==> src/rtl/muxn_pkg.sv <==
// Shared types, default parameters and width helper for the muxn_scan block.
package muxn_pkg;

  typedef enum logic {
    MODE_MANUAL = 1'b0,
    MODE_SCAN   = 1'b1
  } mode_e;

  localparam int DEF_N_CH    = 4;
  localparam int DEF_DATA_W  = 8;
  localparam int DEF_DWELL_W = 8;

  // Index width that never collapses to zero bits.
  function automatic int clog2_min1(input int n);
    return (n <= 2) ? 1 : $clog2(n);
  endfunction

endpackage

==> src/rtl/muxn_next_ch.sv <==
// Rotating-priority finder: first enabled channel at or after i_start, wrapping to 0.
module muxn_next_ch
  import muxn_pkg::*;
#(
  parameter int N_CH  = DEF_N_CH,
  parameter int SEL_W = clog2_min1(N_CH)
) (
  input  logic [N_CH-1:0]  i_en,
  input  logic [SEL_W-1:0] i_start,
  output logic [SEL_W-1:0] o_idx,
  output logic             o_any
);

  logic [SEL_W-1:0] w_idx;

  // Walk offsets from far to near so the closest enabled channel wins.
  always_comb begin
    o_idx = i_start;
    w_idx = '0;
    for (int k = N_CH - 1; k >= 0; k--) begin
      w_idx = SEL_W'((int'(i_start) + k) % N_CH);
      if (i_en[w_idx]) begin
        o_idx = w_idx;
      end
    end
  end

  assign o_any = |i_en;

endmodule

==> src/rtl/muxn_scan.sv <==
// N-channel registered mux with valid/ready output stage and round-robin scan mode.
// Define MUXN_PARITY_EN to add the registered even-parity output y_par.
module muxn_scan
  import muxn_pkg::*;
#(
  parameter  int N_CH    = DEF_N_CH,
  parameter  int DATA_W  = DEF_DATA_W,
  parameter  int DWELL_W = DEF_DWELL_W,
  localparam int SEL_W   = clog2_min1(N_CH)
) (
  input  logic                   clk,
  input  logic                   rst_n,
  input  logic [N_CH*DATA_W-1:0] ch_data,
  input  logic [N_CH-1:0]        ch_en,
  input  logic                   mode,
  input  logic [SEL_W-1:0]       sel_in,
  input  logic [DWELL_W-1:0]     dwell,
  output logic [DATA_W-1:0]      y_data,
  output logic [SEL_W-1:0]       y_ch,
  output logic                   y_valid,
  input  logic                   y_ready
`ifdef MUXN_PARITY_EN
  ,
  output logic                   y_par
`endif
);

  logic               r_mode_q;
  logic [SEL_W-1:0]   r_cur_ch;
  logic [DWELL_W-1:0] r_dwell_cnt;
  logic [DATA_W-1:0]  r_y_data;
  logic [SEL_W-1:0]   r_y_ch;
  logic               r_y_valid;

  mode_e              w_mode;
  logic               w_sel_ok;
  logic               w_any;
  logic               w_src_ok;
  logic               w_load;
  logic               w_last;
  logic               w_enter_scan;
  logic [SEL_W-1:0]   w_skip_idx;
  logic [SEL_W-1:0]   w_adv_start;
  logic [SEL_W-1:0]   w_adv_idx;
  logic [SEL_W-1:0]   w_src;
  logic [DWELL_W-1:0] w_eff_cnt;
  logic [DATA_W-1:0]  w_src_data;

  assign w_mode       = mode_e'(r_mode_q);
  assign w_sel_ok     = (32'(sel_in) < 32'(N_CH));
  assign w_enter_scan = mode && !r_mode_q;

  // Skip search: the current channel itself if enabled, else the next enabled one.
  muxn_next_ch #(
    .N_CH  (N_CH),
    .SEL_W (SEL_W)
  ) u_skip (
    .i_en    (ch_en),
    .i_start (r_cur_ch),
    .o_idx   (w_skip_idx),
    .o_any   (w_any)
  );

  assign w_adv_start = (w_skip_idx == SEL_W'(N_CH - 1)) ? '0 : w_skip_idx + 1'b1;

  // Advance search starts one past the channel that supplies this beat.
  muxn_next_ch #(
    .N_CH  (N_CH),
    .SEL_W (SEL_W)
  ) u_adv (
    .i_en    (ch_en),
    .i_start (w_adv_start),
    .o_idx   (w_adv_idx),
    .o_any   ()
  );

  always_comb begin
    w_src     = sel_in;
    w_src_ok  = w_sel_ok;
    w_eff_cnt = r_dwell_cnt;
    if (w_mode == MODE_SCAN) begin
      w_src    = w_skip_idx;
      w_src_ok = w_any;
      // A skipped-to channel starts its dwell afresh with this beat.
      if (w_skip_idx != r_cur_ch) begin
        w_eff_cnt = '0;
      end
    end
  end

  // >= so a dwell lowered below the running count still forces an advance.
  assign w_last = (w_eff_cnt >= dwell);
  assign w_load = (!r_y_valid || y_ready) && w_src_ok;

  always_comb begin
    w_src_data = '0;
    for (int k = 0; k < N_CH; k++) begin
      if (w_src == SEL_W'(k)) begin
        w_src_data = ch_data[k*DATA_W +: DATA_W];
      end
    end
  end

  // Scan sequencer state; frozen while in manual mode.
  always_ff @(posedge clk or negedge rst_n) begin
    if (!rst_n) begin
      r_mode_q    <= 1'b0;
      r_cur_ch    <= '0;
      r_dwell_cnt <= '0;
    end else begin
      r_mode_q <= mode;
      if (w_enter_scan) begin
        r_cur_ch    <= w_sel_ok ? sel_in : '0;
        r_dwell_cnt <= '0;
      end else if ((w_mode == MODE_SCAN) && w_load) begin
        if (w_last) begin
          r_cur_ch    <= w_adv_idx;
          r_dwell_cnt <= '0;
        end else begin
          r_cur_ch    <= w_skip_idx;
          r_dwell_cnt <= w_eff_cnt + 1'b1;
        end
      end
    end
  end

  // Output register stage: load, drain, or hold under back-pressure.
  always_ff @(posedge clk or negedge rst_n) begin
    if (!rst_n) begin
      r_y_data  <= '0;
      r_y_ch    <= '0;
      r_y_valid <= 1'b0;
    end else if (w_load) begin
      r_y_data  <= w_src_data;
      r_y_ch    <= w_src;
      r_y_valid <= 1'b1;
    end else if (y_ready) begin
      r_y_valid <= 1'b0;
    end
  end

  assign y_data  = r_y_data;
  assign y_ch    = r_y_ch;
  assign y_valid = r_y_valid;

`ifdef MUXN_PARITY_EN
  logic r_y_par;

  always_ff @(posedge clk or negedge rst_n) begin
    if (!rst_n) begin
      r_y_par <= 1'b0;
    end else if (w_load) begin
      r_y_par <= ^w_src_data;
    end
  end

  assign y_par = r_y_par;
`endif

endmodule

==> config.mk <==
export PLATFORM = ihp-sg13g2
export DESIGN_NAME = muxn_scan
export DESIGN_NICKNAME = d
export VERILOG_FILES = /design/src/rtl/muxn_pkg.sv /design/src/rtl/muxn_next_ch.sv /design/src/rtl/muxn_scan.sv
export SDC_FILE = /design/constraint.sdc
export NUM_CORES = 1
export LEC_CHECK = 0
export BUFFER_PORTS_ARGS = -buffer_cell sg13g2_buf_2
export CAP_MARGIN = 20
export CORE_ASPECT_RATIO = 0.8
export CORE_MARGIN = 20
export CORE_UTILIZATION = 47
export DETAILED_ROUTE_END_ITERATION = 7
export PLACE_DENSITY = 0.86
export SLEW_MARGIN = 10
export SYNTH_ARGS = -nofsm -noshare
export SYNTH_HDL_FRONTEND = slang
export SYNTH_HIERARCHICAL = 1
export SYNTH_SLANG_ARGS = --single-unit
==> constraint.sdc <==
create_clock -name clk -period 1.76 [get_ports clk]
set_clock_uncertainty 0.05 [all_clocks]
set_input_delay 0.088 -clock clk [delete_from_list [all_inputs] [get_ports clk]]
set_output_delay 0.088 -clock clk [all_outputs]
set_load 0.02 [all_outputs]
==> results of run 1 <==
[final cells by class]
type                       count  area [sq um]  share of cell area
inverter                      13          70.8              0.0182
sequential                    22          1080               0.278
clock buffer                   6          79.8              0.0205
clock inverter                 2          10.9             0.00280
timing repair buffer          96           836               0.215
multi-input combinational    150          1810               0.465
[worst paths after layout]
path                                         start                    endpoint  slack [ns]
hold reg to reg                y_valid$_DFFE_PN0P_         y_valid$_DFFE_PN0P_        0.26
hold / removal                               rst_n  r_dwell_cnt[7]$_DFFE_PN0P_        0.05
setup / recovery           r_cur_ch[0]$_DFFE_PN0P_  r_dwell_cnt[2]$_DFFE_PN0P_       -0.08
setup reg to reg           r_cur_ch[0]$_DFFE_PN0P_  r_dwell_cnt[2]$_DFFE_PN0P_       -0.08
max in group asynchronous                    rst_n       y_data[6]$_DFFE_PN0P_        1.16
min in group clk                           y_ready         y_valid$_DFFE_PN0P_        0.05
[metrics by stage]
stage,instances,utilization,total power [W],instance area (sq um)
global placement,273,0.616,0.00125,3700
floorplan,190,-,0.00110,2980
detailed placement,273,0.616,0.00127,3700
global route,289,0.647,0.00158,3890
finish,289,0.647,0.00151,3890
CTS,288,0.643,0.00150,3860
[flip-flops by register name, summed over array words and instances, names as in the netlist]
name         count
r_dwell_cnt      8
y_data           8
r_cur_ch         2
y_ch             2
r_mode_q         1
y_valid          1
[routing by layer]
metal | track usage | up-vias | wire (um)
Metal4 | 0 | 0 | 132
Metal3 | 0.119 | 32 | 3280
Metal5 | 0 | - | 0
Metal1 | - | 908 | -
Metal2 | 0.159 | 733 | 3660
[power by group]
part | internal, W | switching, W
sequential | 0.000771 | 0.0000343
combinational | 0.000250 | 0.000228
clock | 0.000114 | 0.000108
[what timing repair did]
action | in CTS | in global routing
endpoints found under the setup margin | 9 | 10
endpoints found under the hold margin | 1 | 0
pin swaps | 11 | 15
setup buffers | 6 | 2
cloned | 0 | 0
hold buffers | 1 | 0
resized for setup | 2 | 5
==> flow_summary.toml, run 1 <==
[logic_synthesis]
synthesis.nets = 240
synthCells = 190
yosysWarningCount = 5
synth.avg_cell_area_sq_um = 15.7
syn_area_sq_um = 2970

[sta]
setup_viol = 8
minimum_setup_slack_in_the_final_design_ns = -0.0813
finalHoldWorstSlack_ns = 0.0495
max_clock_freq_mhz = 543
pin_slew_with_the_least_headroom_to_its_limit_ns = 0.241
report.final.hold_viol_count = 0
drv_fanout = 0
rsz0062_at_grt = "yes"
maxSlewViolCount = 0
max_slew_headroom = 0.904
finalCriticalPeriod_ns = 1.84
fin_crit_sh = 1.05
setup_tns_ns = -0.409

[route]
drt-vias-per-instance = 5.79
dr_total_vias = 1673
drt-pass1-iter-count = 4
drc = 0
post_drt_wl_per_cell_um = 24.5
detail-route-antenna-nets = 0
drt_first_iter_violations = 106
postRouteWirelength_um = 7070

[global_routing]
grt_pass1_wl_um = 11000
grt_start_max_net_pins = 9
globalRouteOverflowTotal = 0
first_global_vias = 1782
antenna_found_initial = 0
gr-usage-all-layers = 0.0685

[cts]
clk_transition_reported_paths_ns = 0.05
clock_path_buffers = 2
clk-insertion-delay-late_ns = 0.19
cts_made_buffers = 5
clock_sinks = 22
cts.root.buffer_cell = "buf_4"
cts_htree_levels = 2
cts_tree = "done"

[cells_and_area]
final_nets = 338
most_used_cells_in_the_layout_excluding_fill_and_tap_cells = "63 x buf_2, 32 x buf_1, 20 x nand2b_1, 20 x dfrbpq_1, 16 x o21ai_1"
mostFrequentLayoutCell = "buf_2"
post_route_cells_drive_above_1_share = 0.277
antenna_cells = 0
area_growth_syn_to_layout_pct = 30.7
count_of_fill_cells_added_during_filler_insertion = 320

[die]
core_footprint_sq_um = 6010
tapCellCount = 0
start_util = 0.495
dieHeight_um = 111
design.die.area_sq_um = 14300
fp.dieW_um = 129
fp-row-count = 18
io_pins = 61

[place]
detailedPlacementHpwl_um = 5900
buffer_ports.inserted = 60
pre_cts_slack_ns = -0.0944
globalplace.congestion = 0.592

[setup_path]
timing.critical_path.from_type = "flop"
cp_slowest_cell = "dfrbpq_2"
cp_common_cell = "nand4_1"
critical_path.cell_chain = "nor2b_1 -> nand2b_1 -> a221oi_1 -> xnor2_1 -> a21oi_2 -> a22oi_1 -> nand4_1 -> nand4_1 -> a221oi_1 -> buf_2 -> nand4_1 -> o21ai_1"
delay_contributed_by_the_slowest_stage_of_the_critical_path_ns = 0.20
ff2ff_path_depth = 12
criticalPathCategory = "flop to flop"
crit_path_end_kind = "flop"
worst_ep_required_time_ns = 1.78
cp_max_fo = 8
cp_num_cells = 12
timing.critical_path.max_delay_family = "compound AO/OA/AOI/OAI gates"
critical_path.n_buffers_inverters = 1
worstPathArrival_ns = 1.86

[job]
timing.max_cap.violations = 0

[run_status]
status = "finished, violations left"
violations_in_the_final_reports = "negative setup slack"

[pwr]
power.static_leakage_nw = 155
power_density_nw_per_um2 = 387
vdd_drop_max_uv = 4570

[worst_hold_path]
hold_path.class = "primary input to async pin"
Note: power is estimated with default switching activity, not from simulation.
==> run 2: changes to the inputs <==
--- a/config.mk
+++ b/config.mk
@@ -5,12 +5,13 @@
 export SDC_FILE = /design/constraint.sdc
 export NUM_CORES = 1
 export LEC_CHECK = 0
-export BUFFER_PORTS_ARGS = -buffer_cell sg13g2_buf_2
+export BUFFER_PORTS_ARGS = -buffer_cell sg13g2_buf_4
 export CAP_MARGIN = 20
 export CORE_ASPECT_RATIO = 0.8
 export CORE_MARGIN = 20
 export CORE_UTILIZATION = 47
 export DETAILED_ROUTE_END_ITERATION = 7
+export HOLD_SLACK_MARGIN = 0.05
 export PLACE_DENSITY = 0.86
 export SLEW_MARGIN = 10
 export SYNTH_ARGS = -nofsm -noshare
==> run 2 against run 1 <==
The run still ends with negative setup slack unresolved; sequential power rose by 0.7%; utilization rose by 6.5 points; sequential share of layout area fell by 2.5 points; global-route usage rose by 0.38 points; critical path depth rose by 2; hold slack improved by 0.036 ns; via count rose by 4.2%.
==> flow_summary.toml, run 2 (synthesized netlist as in run 1, its figures left out) <==
[worst_hold_path]
hold_path.class = "primary input to flop"

[sta]
max_clock_freq_mhz = 532
pin_slew_with_the_least_headroom_to_its_limit_ns = 0.282
fin_crit_sh = 1.07
minimum_setup_slack_in_the_final_design_ns = -0.120
maxSlewViolCount = 0
finalCriticalPeriod_ns = 1.88
report.final.hold_viol_count = 0
max_slew_headroom = 0.888
drv_fanout = 0
finalHoldWorstSlack_ns = 0.0857
setup_viol = 10
setup_tns_ns = -0.835
rsz0062_at_grt = "yes"

[run_status]
status = "finished, violations left"
violations_in_the_final_reports = "negative setup slack"

[setup_path]
worstPathArrival_ns = 1.89
worst_ep_required_time_ns = 1.77
timing.critical_path.from_type = "flop"
critical_path.cell_chain = "nor2b_1 -> nand2b_1 -> a221oi_1 -> xnor2_1 -> buf_1 -> a21oi_2 -> a22oi_1 -> nand4_1 -> nand4_1 -> a221oi_1 -> buf_2 -> buf_4 -> a21oi_2 -> o21ai_1"
timing.critical_path.max_delay_family = "compound AO/OA/AOI/OAI gates"
ff2ff_path_depth = 14
worstReg2RegStart = "r_cur_ch[0]$_DFFE_PN0P_"
cp_num_cells = 14
critical_path.n_buffers_inverters = 3
cp_slowest_cell = "dfrbpq_2"
cp-startpoint = "r_cur_ch[0]$_DFFE_PN0P_"
criticalPathCategory = "flop to flop"
setup.worst_path.end = "r_dwell_cnt[2]$_DFFE_PN0P_"
crit_path_end_kind = "flop"
cp_max_fo = 5
reg2reg_to = "r_dwell_cnt[2]$_DFFE_PN0P_"
delay_contributed_by_the_slowest_stage_of_the_critical_path_ns = 0.21
worst-r2r-setup-slack_ns = -0.12

[route]
postRouteWirelength_um = 7440
drt_first_iter_violations = 101
drc = 0
detail-route-antenna-nets = 0
wl_metal3_um = 3550
dr_total_vias = 1744
metal4_length_um = 236
drt-pass1-iter-count = 4
post_drt_wl_per_cell_um = 25.3
drt-vias-per-instance = 5.93
wirelength_metal2_um = 3650

[die]
start_util = 0.495
core_footprint_sq_um = 6010
tapCellCount = 0
design.die.area_sq_um = 14300
fp-row-count = 18
io_pins = 61
dieHeight_um = 111
fp.dieW_um = 129

[global_routing]
gr-usage-all-layers = 0.0723
grt_pass1_wl_um = 11400
globalRouteOverflowTotal = 0
first_global_vias = 1744
antenna_found_initial = 0
grt_start_max_net_pins = 9

[cts]
cts_made_buffers = 5
cts_htree_levels = 2
clock_sinks = 22
clk-insertion-delay-late_ns = 0.19
clock_path_buffers = 2
cts_tree = "done"
cts.root.buffer_cell = "buf_4"
clk_transition_reported_paths_ns = 0.05

[cells_and_area]
area_growth_syn_to_layout_pct = 43.9
post_route_cells_drive_above_1_share = 0.289
antenna_cells = 0
mostFrequentLayoutCell = "buf_4"
finalCoreUtilization = 0.712
final_nets = 343
most_used_cells_in_the_layout_excluding_fill_and_tap_cells = "66 x buf_4, 32 x buf_1, 20 x nand2b_1, 20 x dfrbpq_1, 16 x o21ai_1"
count_of_fill_cells_added_during_filler_insertion = 282

[pwr]
vdd_drop_max_uv = 4340
power_density_nw_per_um2 = 368
power.static_leakage_nw = 143

[place]
detailedPlacementHpwl_um = 6220
globalplace.congestion = 0.594
buffer_ports.inserted = 60

[job]
timing.max_cap.violations = 0
==> run 2: cell type report <==
type | instances | area [sq um] | share of cell area
Clock buffer | 6 | 79.8 | 0.0187
Clock inverter | 2 | 10.9 | 0.00254
Inverter | 13 | 70.8 | 0.0165
Multi-Input combinational cell | 150 | 1810 | 0.424
Sequential cell | 22 | 1080 | 0.253
Timing Repair Buffer | 101 | 1220 | 0.285
==> run 2: tightest hold or removal path, delay by kind of cell <==
kind	cells	cell delay [ns]
buffers and inverters	1	0.06
and+or+nand+nor	2	0.13
==> run 2: power breakdown <==
| part | total [W] | internal [W] | switching [W] |
|---|---|---|---|
| sequential | 0.000811 | 0.000771 | 0.0000398 |
| combinational | 0.000542 | 0.000308 | 0.000234 |
| clock | 0.000222 | 0.000114 | 0.000108 |
| total | 0.00158 | 0.00119 | 0.000382 |
==> run 2: timing repair <==
action                                  in CTS  in global routing
resized for setup                            6                  4
pin swaps                                   17                 11
hold buffers                                 2                  0
endpoints found under the setup margin      10                 10
gates cloned                                 0                  0
setup buffers                                6                  2
endpoints found under the hold margin        2                  0
==> run 2: per-layer routing <==
metal   vias up  part of all wire  track usage
Metal3       48              0.48        0.126
Metal1      920                 -            -
Metal4        0             0.032      0.00130
Metal5        -                 0            0
Metal2      776              0.49        0.166
==> run 2: per-stage QoR <==
stage,power (W),instance area (sq um),std cells,setup WS [ns]
floorplan,0.00110,2980,190,-0.0892
global placement,0.00131,4060,276,-0.0330
detailed placement,0.00133,4060,276,-0.0844
CTS,0.00157,4250,292,-0.0733
global route,0.00165,4280,294,-0.227
finish,0.00158,4280,294,-0.120
==> run 2: worst min path at each step <==
stage / startpoint / to / cells past startpoint
2_1_floorplan: mode / r_mode_q$_DFF_PN0_ / 0
3_3_place_gp: mode / r_mode_q$_DFF_PN0_ / 1
3_5_place_dp: mode / r_mode_q$_DFF_PN0_ / 1
4_1_cts: y_ready / y_valid$_DFFE_PN0P_ / 3
5_1_grt: y_ready / y_valid$_DFFE_PN0P_ / 3
6_report: y_ready / y_valid$_DFFE_PN0P_ / 3
